## config.mk

```make
export PLATFORM = asap7
export DESIGN_NAME = i2c_rx_byte_ctrl
export DESIGN_NICKNAME = d
export VERILOG_FILES = /design/src/rtl/i2c_rx_pkg.sv /design/src/rtl/i2c_rx_shifter.sv /design/src/rtl/i2c_rx_byte_ctrl.sv
export SDC_FILE = /design/constraint.sdc
export NUM_CORES = 1
export LEC_CHECK = 0
export BUFFER_PORTS_ARGS = -buffer_cell BUFx2_ASAP7_75t_R
export CAP_MARGIN = 0
export CORE_MARGIN = 1.5
export CORE_UTILIZATION = 55
export CORNER = WC
export DETAILED_ROUTE_END_ITERATION = 8
export GPL_TIMING_DRIVEN = 1
export HOLD_SLACK_MARGIN = 2.0
export PLACE_DENSITY = 0.79
export SETUP_SLACK_MARGIN = 40.0
export SYNTH_ARGS = -nofsm -noshare
export SYNTH_HDL_FRONTEND = slang
export SYNTH_HIERARCHICAL = 1
export SYNTH_MINIMUM_KEEP_SIZE = 0
export SYNTH_SLANG_ARGS = --single-unit
```

## constraint.sdc

```tcl
# times in ps, capacitances in fF
create_clock -name clk -period 950 [get_ports clk]
set_clock_uncertainty 20 [all_clocks]
set_input_delay 95 -clock clk [delete_from_list [all_inputs] [get_ports clk]]
set_output_delay 95 -clock clk [all_outputs]
set_load 3 [all_outputs]
```

## src/rtl/i2c_rx_pkg.sv

```systemverilog
// i2c_rx_pkg: shared definitions for the I2C receive byte sequencer.
//   BYTE_W_DEF : default number of data bits per byte
//   ACK_BIT    : value driven in the acknowledge slot to accept a byte
//   NACK_BIT   : value driven in the acknowledge slot to refuse a byte
//   rx_state_t : sequencer states (IDLE, SHIFT, ACK)
package i2c_rx_pkg;

  localparam int   BYTE_W_DEF = 8;
  localparam logic ACK_BIT    = 1'b0;
  localparam logic NACK_BIT   = 1'b1;

  typedef enum logic [1:0] {
    IDLE  = 2'd0,
    SHIFT = 2'd1,
    ACK   = 2'd2
  } rx_state_t;

endpackage

```

## src/rtl/i2c_rx_shifter.sv

```systemverilog
// i2c_rx_shifter: MSB-first shift register with a bit counter.
//   clk      : system clock
//   rst      : synchronous active-high reset
//   clr      : clear data and count (has priority over shift_en)
//   shift_en : shift bit_in into the LSB and increment count
//   bit_in   : sampled data bit
//   data     : shift register contents
//   count    : number of bits shifted since the last clear
module i2c_rx_shifter #(
  parameter int W  = 8,
  parameter int CW = $clog2(W) + 1
) (
  input  logic          clk,
  input  logic          rst,
  input  logic          clr,
  input  logic          shift_en,
  input  logic          bit_in,
  output logic [W-1:0]  data,
  output logic [CW-1:0] count
);

  logic [W-1:0]  shreg_r;
  logic [CW-1:0] cnt_r;

  // Shift register and bit counter.
  always_ff @(posedge clk) begin
    if (rst || clr) begin
      shreg_r <= {W{1'b0}};
      cnt_r   <= {CW{1'b0}};
    end else if (shift_en) begin
      shreg_r <= {shreg_r[W-2:0], bit_in};
      cnt_r   <= cnt_r + {{(CW-1){1'b0}}, 1'b1};
    end
  end

  assign data  = shreg_r;
  assign count = cnt_r;

endmodule

```

## src/rtl/i2c_rx_byte_ctrl.sv

```systemverilog
// i2c_rx_byte_ctrl: receive-side byte sequencer between the I2C bit engine
// and the RX buffer. Assembles MSB-first bytes, hands them out through a
// one-entry valid/ready output register and decides ACK/NACK.
//   clk, rst             : clock, synchronous active-high reset
//   start, stop          : bus condition pulses (stop has priority)
//   bit_valid, bit_in    : one sampled SDA bit per pulse
//   last_byte, nack_last : NACK the final byte when both are set
//   byte_data/valid/ready: output register handshake
//   ack_req, ack_bit     : acknowledge slot request and value
//   ack_done             : acknowledge slot completed
//   overrun              : pulse, byte dropped because output was full
//   busy, bit_cnt        : status
module i2c_rx_byte_ctrl
  import i2c_rx_pkg::*;
#(
  parameter int BYTE_W = BYTE_W_DEF
) (
  input  logic                      clk,
  input  logic                      rst,
  input  logic                      start,
  input  logic                      stop,
  input  logic                      bit_valid,
  input  logic                      bit_in,
  input  logic                      last_byte,
  input  logic                      nack_last,
  output logic [BYTE_W-1:0]         byte_data,
  output logic                      byte_valid,
  input  logic                      byte_ready,
  output logic                      ack_req,
  output logic                      ack_bit,
  input  logic                      ack_done,
  output logic                      overrun,
  output logic                      busy,
  output logic [$clog2(BYTE_W):0]   bit_cnt
);

  localparam int CW = $clog2(BYTE_W) + 1;

  rx_state_t         state_r, state_nx_s;
  logic [BYTE_W-1:0] shreg_s;
  logic [CW-1:0]     cnt_s;
  logic              clr_s, shift_en_s, load_s, drop_s;
  logic              ack_req_nx_s, ack_bit_nx_s;
  logic              last_bit_s, out_free_s;
  logic [BYTE_W-1:0] completed_s;

  logic [BYTE_W-1:0] byte_data_r;
  logic              byte_valid_r, ack_req_r, ack_bit_r, overrun_r, busy_r;

  i2c_rx_shifter #(.W(BYTE_W), .CW(CW)) u_shifter (
    .clk      (clk),
    .rst      (rst),
    .clr      (clr_s),
    .shift_en (shift_en_s),
    .bit_in   (bit_in),
    .data     (shreg_s),
    .count    (cnt_s)
  );

  // The final bit is merged combinationally so the byte completes on its own bit_valid.
  assign completed_s = {shreg_s[BYTE_W-2:0], bit_in};
  assign last_bit_s  = bit_valid && (cnt_s == CW'(BYTE_W - 1));
  assign out_free_s  = !byte_valid_r || byte_ready;

  // Next-state, shifter control and acknowledge decision.
  always_comb begin
    state_nx_s   = state_r;
    clr_s        = 1'b0;
    shift_en_s   = 1'b0;
    load_s       = 1'b0;
    drop_s       = 1'b0;
    ack_req_nx_s = ack_req_r;
    ack_bit_nx_s = ack_bit_r;
    if (stop) begin
      state_nx_s   = IDLE;
      clr_s        = 1'b1;
      ack_req_nx_s = 1'b0;
    end else if (start) begin
      state_nx_s   = SHIFT;
      clr_s        = 1'b1;
      ack_req_nx_s = 1'b0;
    end else begin
      case (state_r)
        IDLE: begin
          state_nx_s = IDLE;
        end
        SHIFT: begin
          if (last_bit_s) begin
            clr_s        = 1'b1;
            state_nx_s   = ACK;
            ack_req_nx_s = 1'b1;
            if (out_free_s) begin
              load_s       = 1'b1;
              ack_bit_nx_s = (last_byte && nack_last) ? NACK_BIT : ACK_BIT;
            end else begin
              drop_s       = 1'b1;
              ack_bit_nx_s = NACK_BIT;
            end
          end else if (bit_valid) begin
            shift_en_s = 1'b1;
          end else begin
            shift_en_s = 1'b0;
          end
        end
        ACK: begin
          if (ack_done) begin
            ack_req_nx_s = 1'b0;
            state_nx_s   = (ack_bit_r == NACK_BIT) ? IDLE : SHIFT;
          end else begin
            state_nx_s   = ACK;
          end
        end
        default: begin
          state_nx_s   = IDLE;
          clr_s        = 1'b1;
          ack_req_nx_s = 1'b0;
        end
      endcase
    end
  end

  // FSM state, acknowledge and status registers.
  always_ff @(posedge clk) begin
    if (rst) begin
      state_r   <= IDLE;
      ack_req_r <= 1'b0;
      ack_bit_r <= 1'b0;
      overrun_r <= 1'b0;
      busy_r    <= 1'b0;
    end else begin
      state_r   <= state_nx_s;
      ack_req_r <= ack_req_nx_s;
      ack_bit_r <= ack_bit_nx_s;
      overrun_r <= drop_s;
      busy_r    <= (state_nx_s != IDLE);
    end
  end

  // One-entry output register; a reload in the consuming cycle keeps it full.
  always_ff @(posedge clk) begin
    if (rst) begin
      byte_data_r  <= {BYTE_W{1'b0}};
      byte_valid_r <= 1'b0;
    end else if (load_s) begin
      byte_data_r  <= completed_s;
      byte_valid_r <= 1'b1;
    end else if (byte_valid_r && byte_ready) begin
      byte_valid_r <= 1'b0;
    end
  end

  assign byte_data  = byte_data_r;
  assign byte_valid = byte_valid_r;
  assign ack_req    = ack_req_r;
  assign ack_bit    = ack_bit_r;
  assign overrun    = overrun_r;
  assign busy       = busy_r;
  assign bit_cnt    = cnt_s;

endmodule

```

* Word level (Yosys, flattened, before mapping) *
Index checks and enable logic that the tools add are counted.

operators by class
  reductions and logical operators = 14
  add/sub/neg operators = 1
  bitwise logic cells = 5
  muxes and demuxes = 28
  equality and inequality tests = 5

operators by type and width
  operator                                                          count
  1-bit two-way mux                                                 21
  2-bit two-way mux                                                 4
  1-bit NOT                                                         5
  5-bit OR reduction                                                1
  4-bit by 1-bit adder with 4-bit output (second input constant)    1
  4-bit by 3-bit == test with 1-bit output (second input constant)  1
  2-bit != test (second input constant)                             2
  2-bit case mux with 2 select lines                                1
  4-bit AND reduction                                               1
  2-bit nonzero test                                                2
  1-bit logical AND                                                 3
  1-bit case mux with 3 select lines                                1
  3-bit AND reduction                                               1
  3-bit OR reduction                                                1
  2-bit by 1-bit == test with 1-bit output (second input constant)  1
  2-bit == test (second input constant)                             1
  2-bit zero test                                                   1
  1-bit logical OR                                                  2
  1-bit case mux with 2 select lines                                1
  2-bit OR reduction                                                1
  1-bit zero test                                                   1

storage, ports and cells
  input bits = 10
  output and inout port bits = 17
  flip-flop bits (word level) = 26

* Depth between registers and ports, before layout *
Gate-level depths: netlist of run 1.

  word-level depth = 8
  gate-level depth with buffers = 9

* Hierarchy *
The synthesis of run 1 kept the hierarchy.

modules (own cells, without submodules)
  module            area each (µm²)  cells each  instances
  i2c_rx_byte_ctrl  11.314           88          1
  i2c_rx_shifter    9.244            65          1

* Worst setup path before layout of run 1 *
No wires, ideal clock.

  path kind = flip-flop to flip-flop
  from = register u_shifter.cnt_r[0], in the netlist u_shifter/count[0]
  to = register u_shifter.shreg_r[2], in the netlist u_shifter/data[2]
  stages on the path, launching flop included = 10
  period minus slack after synthesis = 444.7 ps
  setup slack = 505.3 ps
  arrival = 416.8 ps
  path through = DFFHQNx1 > INVx3 > AND4x2 > NAND2x1 > AO21x1 > NAND2x1 > NOR2x1 > BUFx3 > OA211x2 > BUFx6f

on the way
  word-level cells in the longest chain between the ends = 7
  elaborated cells on any way between the ends = 11

ends and longest elaborated chain
  element                                   line                    source
  from (decl)                               i2c_rx_shifter.sv:23    logic [CW-1:0] cnt_r;
  from (signal assigned)                    i2c_rx_shifter.sv:29    cnt_r <= {CW{1'b0}};
  from (signal assigned)                    i2c_rx_shifter.sv:32    cnt_r <= cnt_r + {{(CW-1){1'b0}}, 1'b1};
  4-bit by 3-bit == test with 1-bit output  i2c_rx_byte_ctrl.sv:62  assign last_bit_s = bit_valid && (cnt_s == CW'(BYTE_W - 1));
  1-bit logical AND                         i2c_rx_byte_ctrl.sv:62
  1-bit two-way mux                         i2c_rx_byte_ctrl.sv:88  if (last_bit_s) begin
  1-bit case mux with 2 select lines        i2c_rx_byte_ctrl.sv:83  case (state_r)
  1-bit two-way mux                         i2c_rx_byte_ctrl.sv:78  end else if (start) begin
  1-bit two-way mux                         i2c_rx_byte_ctrl.sv:74  if (stop) begin
  via clr_s                                 i2c_rx_byte_ctrl.sv:42  logic clr_s, shift_en_s, load_s, drop_s;
  1-bit logical OR                          i2c_rx_shifter.sv:27    if (rst || clr) begin
  to (signal assigned)                      i2c_rx_shifter.sv:28    shreg_r <= {W{1'b0}};
  to (signal assigned)                      i2c_rx_shifter.sv:31    shreg_r <= {shreg_r[W-2:0], bit_in};
  to (decl)                                 i2c_rx_shifter.sv:22    logic [W-1:0] shreg_r;

The timed path passes the listed nets, and every way through them passes these cells.
A chain may end at the register's enable or synchronous reset.

* Final worst setup path of run 1 *
  from = register state_r[0]
  to = register u_shifter.cnt_r[3], in the netlist u_shifter/count[3]

on the way
  elaborated cells on any way between the ends = 11

RTL lines
  element                                   line                     source
  from (decl)                               i2c_rx_byte_ctrl.sv:39   rx_state_t state_r, state_nx_s;
  from (signal assigned)                    i2c_rx_byte_ctrl.sv:131  state_r <= state_nx_s;
  2-bit by 1-bit == test with 1-bit output  i2c_rx_byte_ctrl.sv:83
  1-bit two-way mux                         i2c_rx_byte_ctrl.sv:83
  1-bit two-way mux                         i2c_rx_byte_ctrl.sv:78
  1-bit two-way mux                         i2c_rx_byte_ctrl.sv:74
  via shift_en_s                            i2c_rx_byte_ctrl.sv:42

The timed path passes the listed nets, and every way through them passes these cells.

==> results of run 1 <==
==> flip-flops by register name, summed over array words and instances, names as in the netlist <==
| name | cells |
|---|---|
| u_shifter/data | 7 |
| busy | 1 |
| overrun | 1 |
| state_r | 2 |
| ack_req | 1 |
| ack_bit | 1 |
| byte_valid | 1 |
| u_shifter/count | 4 |
| byte_data | 8 |
==> cells in the final DEF (no fill, tap or decap), types with 2 or more instances in the layout <==
cell type,instances
AOI211x1,2
AND4x1,2
AND3x1,4
OA211x2,15
BUFx2,29
OA21x2,5
INVx2,2
DFFHQNx1,26
OA31x2,3
NOR2x1,3
INVx1,27
AND2x2,2
OR2x2,3
AND4x2,4
AO21x1,12
NAND2x1,10
==> cell type report <==
| type | count | area [um^2] | area share (%) |
|---|---|---|---|
| Clock buffer | 4 | 0.335 | 1.65 |
| Multi-Input combinational cell | 72 | 7.79 | 38.2 |
| Timing Repair Buffer | 26 | 1.90 | 9.30 |
| Sequential cell | 26 | 7.58 | 37.2 |
| Inverter | 31 | 1.56 | 7.65 |
| Tap cell | 42 | 1.22 | 6.01 |
==> power by group through the flow <==
| stage | clock (uW) | sequential [uW] | combinational, uW |
|---|---|---|---|
| after CTS | 11.6 | 25.6 | 2.24 |
| final | 11.7 | 25.6 | 2.23 |
| after floorplan | 0 | 26.7 | 1.61 |
| after detailed placement | 0 | 26.7 | 2.24 |
| after global placement | 0 | 26.7 | 2.20 |
| after global routing | 12.3 | 25.7 | 2.35 |
==> layer usage <==
metal  global-route usage (%)  part of all wire, %
M7                          0                    0
M6                          0                    0
M5                       1.93                  6.2
M4                       1.40                  7.9
M3                       9.24                   46
M2                       9.80                   39
==> per-stage QoR <==
stage	setup slack, ps	hold slack (ps)	util, %	cells
floorplan	509	66.3	-	148
finish	409	10.9	60.0	201
global route	388	10.7	60.0	201
global placement	404	72.0	59.0	197
detailed placement	396	72.5	59.0	197
CTS	411	12.3	60.0	201
==> worst reg2reg max path: stages, from the launching register on <==
cell and delay, ps:
DFFHQNx1 119, INVx1 37, AND3x1 62, AND3x1 155, AND5x1 101, OA21x2 34
==> worst paths after layout <==
| check | endpoint | slack, ps | depth (start not counted) |
|---|---|---|---|
| max | u_shifter/count[3]$_SDFFE_PP0P_ | 409 | 5 |
| max reg2reg | u_shifter/count[3]$_SDFFE_PP0P_ | 409 | 5 |
| min reg2reg | ack_bit$_SDFFE_PP0P_ | 70 | 1 |
| min | byte_valid$_SDFFE_PP0P_ | 11 | 2 |
==> run metrics, run 1 <==
fmax=1850 MHz; fin area=20.4 um^2; Max-slew headroom=14.8%; gpl congestion=0.483; worst-case clock buffer depth=2; Total GRT Usage=4.58%; Crit Path Class=flip-flop to flip-flop; CP Capture Type=flip-flop; slowest cell delay on critical path=155 ps; CP required=994 ps; post-route clock period utilization=56.9%; # resized after CTS=0; delay-heaviest family, CP=simple AND/OR/NAND/NOR gates; CP startpoint=state_r[0]$_SDFF_PP0_; antenna viol nets, final=0; synthesized cell area=19.9 um^2; crit path DAT=585 ps; switching share of total power=22.3%; row cnt=21; 1st-pass router iterations=2; DP Area=20.0 um^2; Period minus WS final=541 ps; Routed WL=290 um; Die Y=9.01 um; post-synthesis cell count=148; routed length on M2=113 um; most used cell, CP=AND3x1; max-slew violation count=0; # IOs=27; startpoint types=flip-flop; Root Driver=BUFx2; number of setup buffers added after CTS=0; final hold vios=0; clock power share=29.5%; area of the core=34.0 um^2; Die Wd=9.01 um; M4 WL=23 um; Layout area overhead=2.57%; Avg WL per Cell=1.44 um; PD cells=1940 nW/um^2; Hold Crit Class=primary input to flip-flop; FF-to-FF Start=state_r[0]$_SDFF_PP0_; max cap viols=0; syn nets=158; Bufs and invs on worst path=1; internal power=30.4 uW; Slew @ Worst Pin=272 ps; total power=39.5 uW; hold buffer count at CTS=0; Fillers=187; clock-pin slew on the worst setup and hold paths=70 ps; status=complete, no violations; Fin Setup TNS=0 ps; first-pass GRT wire length=474 um; HP Start=rst; worst-path fanout max=17; YS warnings=33; htree depth=1; CTS tree=done; Crit-path slowest cell=AND3x1; share of layout cells above drive strength 1=43.4%; clk sinks=26; Psw=8.81 uW; Reg power frac=64.9%; P_leak=0.273 uW; Final setup viols=0; nets@finish=170; Initial Utilization=58.5%; routed vias=1,191; vias in the first global route=1,107; largest net degree at the start of global routing=18; latest clock arrival within the worst-skew pair=76 ps; crit path cell chain=INVx1 > AND3x1 > AND3x1 > AND5x1 > OA21x2; Port Buffer Count=26; maximum VDD drop=655 uV; total gr overflow=0; DR vias/cell=5.93; CTS buffer count=3; Post-DP HPWL=236 um; M3 Wirelength=134 um; DRC Markers=0; Antenna diodes=0; syn avg cell area=0.134 um^2; Die ar.=81.2 um^2; unrepaired setup endpoints after global routing=false; combinational fraction of design power=5.6%; DRT iter0 DRCs=17
(Power assumes the default switching activity.)
==> inputs of run 2 (changes only) <==
ABC_AREA = 1   (was unset)
CORE_UTILIZATION = 50   (was 55)
PLACE_DENSITY = 0.76   (was 0.79)
clock period = 460 ps   (was 950 ps; I/O delays follow)
==> run metrics, run 2 <==
status=complete, no violations; most common cell after layout, fill and taps aside=BUFx2; M3 Wirelength=154 um (+15%); Total GRT Usage=4.63% (+0.054 points); # IOs=27 (unchanged); DP Area=22.5 um^2 (+12%); Final setup viols=0 (unchanged); vias in the first global route=1,248 (+13%); fin area=24.1 um^2 (+18%); crit path cell chain=INVx2 > NAND3x2 > OA21x2 > AND3x4 > INVx11 > NOR2x2 > NAND2x2 > AND2x4 > NOR2x2; setup ws final=46.1 ps (-363 ps); Antenna diodes=0 (unchanged); Slew @ Worst Pin=198 ps (-74.8 ps); final hold vios=0 (unchanged); synthesized cell area=19.5 um^2 (-2.0%); DRT iter0 DRCs=6 (-11); unrepaired setup endpoints after global routing=true; delay-heaviest family, CP=simple AND/OR/NAND/NOR gates; Period minus WS final=414 ps (-127 ps); gpl congestion=0.483 (unchanged); Die Wd=9.24 um (+2.6%); fmax=2420 MHz (+31%); total gr overflow=0 (unchanged); Initial Utilization=52.8% (-5.7 points); share of layout cells above drive strength 1=52.9% (+9.5 points); slowest cell delay on critical path=108 ps (-47 ps); Crit Path Class=flip-flop to flip-flop; max reg flops=8 (unchanged); worst-path fanout max=9 (-8); P_leak=0.329 uW (+20%); clk sinks=26 (unchanged); Place WS=21.4 ps (-375 ps); maximum VDD drop=1440 uV (+120%); crit path DAT=448 ps (-137 ps); dpl cells=216 (+9.6%); most frequent cells in the layout=45 x BUFx2, 27 x INVx1, 26 x DFFHQNx1; HP Start=bit_in; FF-to-FF Start=u_shifter/count[2]$_SDFFE_PP0P_; worst-case clock buffer depth=2 (unchanged); M4 WL=22 um (-4.3%); startpoint types=flip-flop; max cap viols=0 (unchanged); DRC Markers=0 (unchanged); Die Y=9.24 um (+2.6%); latest clock arrival within the worst-skew pair=74 ps (-2 ps); syn nets=158 (unchanged); Die ar.=85.4 um^2 (+5.2%); routed length on M2=125 um (+11%); Post-DP HPWL=243 um (+2.9%); Max Used Layer=M5; Bufs and invs on worst path=2 (+1); DR vias/cell=5.32 (-10%); routed vias=1,250 (+5.0%); CTS tree=done; CP Capture Type=flip-flop; Crit-path slowest cell=DFFHQNx1; Fin Setup TNS=0 ps (unchanged); CP startpoint=u_shifter/count[2]$_SDFFE_PP0P_; antenna viol nets, final=0 (unchanged); first-pass GRT wire length=528 um (+11%); largest net degree at the start of global routing=17 (-1); Layout area overhead=23.5%; CP required=494 ps (-500 ps); nets@finish=202 (+19%); most used cell, CP=NOR2x2; CTS buffer count=3 (unchanged); Hold Crit Class=primary input to flip-flop; PD cells=3520 nW/um^2 (+81%); YS warnings=33 (unchanged); row cnt=22 (+4.8%); Root Driver=BUFx2; post-synthesis cell count=148 (unchanged); Routed WL=317 um (+9.3%); syn avg cell area=0.132 um^2 (-2.0%); 1st-pass router iterations=2 (unchanged); Non-Filler Instances=235 (+17%); htree depth=1 (unchanged); Max-slew headroom=38.2% (+23 points); Avg WL per Cell=1.35 um (-6.5%); post-route clock period utilization=90.0% (+33 points); max-slew violation count=0 (unchanged); clock-pin slew on the worst setup and hold paths=66 ps (-3 ps); area of the core=36.9 um^2 (+8.5%); Port Buffer Count=26 (unchanged)
-- run 2: power breakdown --
| part | switching (uW) | internal, uW |
|---|---|---|
| Combinational | 4.77 | 3.20 |
| Sequential | 0.150 | 52.6 |
| Clock | 15.2 | 8.36 |
| Total | 20.1 | 64.1 |
-- run 2: worst register-to-register path, stage delays in order (launching register included) --
cell and delay (ps):
DFFHQNx1 108, INVx2 28, NAND3x2 30, OA21x2 44
AND3x4 52, INVx11 17, NOR2x2 25, NAND2x2 22
AND2x4 33, NOR2x2 14
-- run 2: through the flow --
step	power, uW	util, %	hold slack (ps)
4_1_cts	84.5	64.0	2.58
5_1_grt	86.8	65.2	3.02
3_3_place_gp	61.9	60.9	64.1
3_5_place_dp	62.0	60.9	64.2
6_report	84.6	65.2	8.90
2_1_floorplan	60.4	-	39.8
-- run 2: per-layer routing --
layer,vias up,track usage [%]
M1,537,-
M2,645,9.48
M3,53,9.36
M4,15,1.88
M5,0,1.80
M6,0,0
M7,-,0
-- run 2: final timing paths --
| kind | depth (start not counted) | endpoint | slack, ps |
|---|---|---|---|
| worst max-delay path | 9 | u_shifter/count[3]$_SDFFE_PP0P_ | 46 |
| worst min-delay path | 3 | u_shifter/data[0]$_SDFFE_PP0P_ | 9 |
| worst max register to register | 9 | u_shifter/count[3]$_SDFFE_PP0P_ | 46 |
| worst min register to register | 3 | ack_req$_SDFFE_PP0P_ | 72 |
-- run 2: layout make-up --
class | instances | area [um^2]
fill | 200 | 12.8
multi-input combinational | 84 | 9.97
sequential | 26 | 7.58
timing repair buffer | 43 | 3.15
inverter | 34 | 1.74
tap | 44 | 1.28
clock buffer | 4 | 0.335
-- run 2: repair_timing --
action	CTS	global route
hold endpoints to repair	9	2
resized for setup	2	0
setup buffers	4	3
hold buffers	6	1
setup endpoints to repair	17	16
pin swaps	2	3
gates cloned	0	1
==> inputs of run 3 (changes only) <==
RECOVER_POWER = 50   (was unset)
REMOVE_ABC_BUFFERS = 1   (was unset)
clock period = 360 ps   (was 460 ps; I/O delays follow)
==> run metrics, run 3 (synthesis gave the netlist of run 2 again) <==
Crit-path slowest cell=DFFHQNx1; gr busiest metal=M3; Layout area overhead=37.9%; Final setup viols=21 (+21); Register-to-Register Setup Slack=-54 ps (-100 ps); CP required=398 ps (-96 ps); DR vias/cell=5.26 (-1.0%); worst-case clock buffer depth=2 (unchanged); row cnt=22 (unchanged); Post-DP HPWL=260 um (+6.7%); # IOs=27 (unchanged); startpoint types=flip-flop; CTS buffer count=3 (unchanged); Die Wd=9.24 um (unchanged); most frequent cells in the layout=60 x BUFx2, 29 x INVx1, 26 x DFFHQNx1; RR Endpoint=u_shifter/data[4]$_SDFFE_PP0P_; crit path cell chain=INVx1 > INVx1 > NAND2x1 > BUFx3 > NOR3x2 > OR3x1 > NOR2x1 > BUFx6f > OA21x2 > OA21x2; Routed WL=340 um (+7.3%); max cap viols=0 (unchanged); clock power share=26.5% (-1.4 points); Avg WL per Cell=1.27 um (-6.0%); delay-heaviest family, CP=simple AND/OR/NAND/NOR gates; latest clock arrival within the worst-skew pair=77 ps (+3 ps); grt M3 use=10.9% (+1.6 points); final hold vios=0 (unchanged); DRC Markers=0 (unchanged); clock-pin slew on the worst setup and hold paths=69 ps (+3 ps); CP startpoint=u_shifter/count[3]$_SDFFE_PP0P_; slowest cell delay on critical path=96 ps (-12 ps); combinational fraction of design power=11.2% (+1.5 points); Period minus WS final=414 ps (+0.194 ps); most common cell after layout, fill and taps aside=BUFx2; clk sinks=26 (unchanged); PD cells=4030 nW/um^2 (+15%); HP Start=rst; maximum VDD drop=1660 uV (+15%); fin area=26.9 um^2 (+12%); DRT iter0 DRCs=10 (+4); Die Y=9.24 um (unchanged); CP Capture Type=flip-flop; Psw=27.3 uW (+35%); Levels on crit path=10 (+1); antenna viol nets, final=0 (unchanged); Reg power frac=62.3% (about the same); Fin Setup TNS=-940 ps (-940 ps); htree depth=1 (unchanged); Critical Path End=u_shifter/data[4]$_SDFFE_PP0P_; Max-slew headroom=77.2% (+39 points); worst-path fanout max=7 (-2); switching share of total power=25.2% (+1.4 points); Bufs and invs on worst path=4 (+2); max-slew violation count=0 (unchanged); FF-to-FF Start=u_shifter/count[3]$_SDFFE_PP0P_; CTS tree=done; Fillers=193 (-3.5%); Global Route M4 Usage=1.55% (-0.33 points); P_leak=0.427 uW (+30%); share of layout cells above drive strength 1=57.6% (+4.7 points); Antenna diodes=0 (unchanged); Initial Utilization=52.8% (unchanged); post-route clock period utilization=115% (+25 points); nets@finish=235 (+16%); setup ws final=-54.1 ps (-100 ps); crit path DAT=452 ps (+4 ps); Crit Path Class=flip-flop to flip-flop; total power=108 uW (+28%); Slew @ Worst Pin=72.9 ps (-125 ps); Root Driver=BUFx2; Total GRT Usage=5.25% (+0.62 points); largest net degree at the start of global routing=16 (-1); max reg flops=8 (unchanged); Hold Crit Class=primary input to flip-flop; fmax=2410 MHz (about the same); first-pass GRT wire length=605 um (+15%); routed vias=1,411 (+13%); Final Core Density=72.8% (+7.6 points); DP Area=24.1 um^2 (+7.5%); total gr overflow=0 (unchanged); unrepaired setup endpoints after global routing=true; vias in the first global route=1,450 (+16%); gpl congestion=0.490 (+1.5%); internal power=80.5 uW (+26%); failing checks=setup timing; M2 Use GR=10.7% (+1.3 points); area of the core=36.9 um^2 (unchanged); Port Buffer Count=26 (unchanged); 1st-pass router iterations=2 (unchanged); status=finished, violations left; Die ar.=85.4 um^2 (unchanged); R2R depth=10 (+1)
## run 3: cell types whose count changed in the layout (fill, tap and decap cells not counted), sizes merged
| cell | previous run | this run |
|---|---|---|
| BUF | 47 | 80 |
| INV | 34 | 35 |
| NAND3 | 3 | 2 |
## run 3: timing repair
| action | in CTS | in global routing |
|---|---|---|
| setup endpoints to repair | 28 | 30 |
| gates resized for setup | 17 | 6 |
| endpoints found under the hold margin | 9 | 0 |
| pin swaps | 2 | 3 |
| hold buffers | 13 | 0 |
| setup buffers | 6 | 4 |
| gates cloned | 1 | 0 |
## run 3: final cells by class
cell class / count / area, um^2 / share of cell area, %
clock buffer: 3 / 0.219 / 0.814
clock inverter: 1 / 0.0729 / 0.271
inverter: 34 / 1.71 / 6.35
multi-input combinational: 83 / 9.45 / 35.2
sequential: 26 / 7.58 / 28.2
tap: 44 / 1.28 / 4.78
timing repair buffer: 77 / 6.55 / 24.4
## run 3: layer usage
layer	vias up	wire length [um]
M7	-	0
M6	0	0
M5	0	16
M4	18	20
M3	45	175
M2	746	127
M1	602	-
## run 3: how the worst min path moves through the flow
stage	to	slack [ps]	depth (start not counted)
after global placement	ack_bit$_SDFFE_PP0P_	52	2
after CTS	busy$_SDFF_PP0_	5	4
final	busy$_SDFF_PP0_	5	4
after global routing	busy$_SDFF_PP0_	4	4
after detailed placement	busy$_SDFF_PP0_	52	2
after floorplan	ack_bit$_SDFFE_PP0P_	7	1
## run 3: power groups by stage
| stage | clock network, uW | logic [uW] | registers, uW |
|---|---|---|---|
| after global placement | 0 | 9.92 | 70.3 |
| after global routing | 30.4 | 12.7 | 67.5 |
| after floorplan | 0 | 5.85 | 70.3 |
| after CTS | 28.7 | 12.0 | 67.4 |
| final | 28.7 | 12.1 | 67.4 |
| after detailed placement | 0 | 10.1 | 70.3 |
## run 3: worst min-delay path, stage by stage
cell and delay (ps):
BUFx2 19, BUFx2 26, BUFx2 36, AOI21x1 16
## run 3: through the flow
step	setup slack (ps)	instances	hold WS, ps
after global placement	-45.2	240	52.0
after floorplan	-154	143	7.32
after global routing	-68.4	268	3.79
final	-54.1	268	5.42
after CTS	-54.1	264	4.94
after detailed placement	-49.1	240	52.1
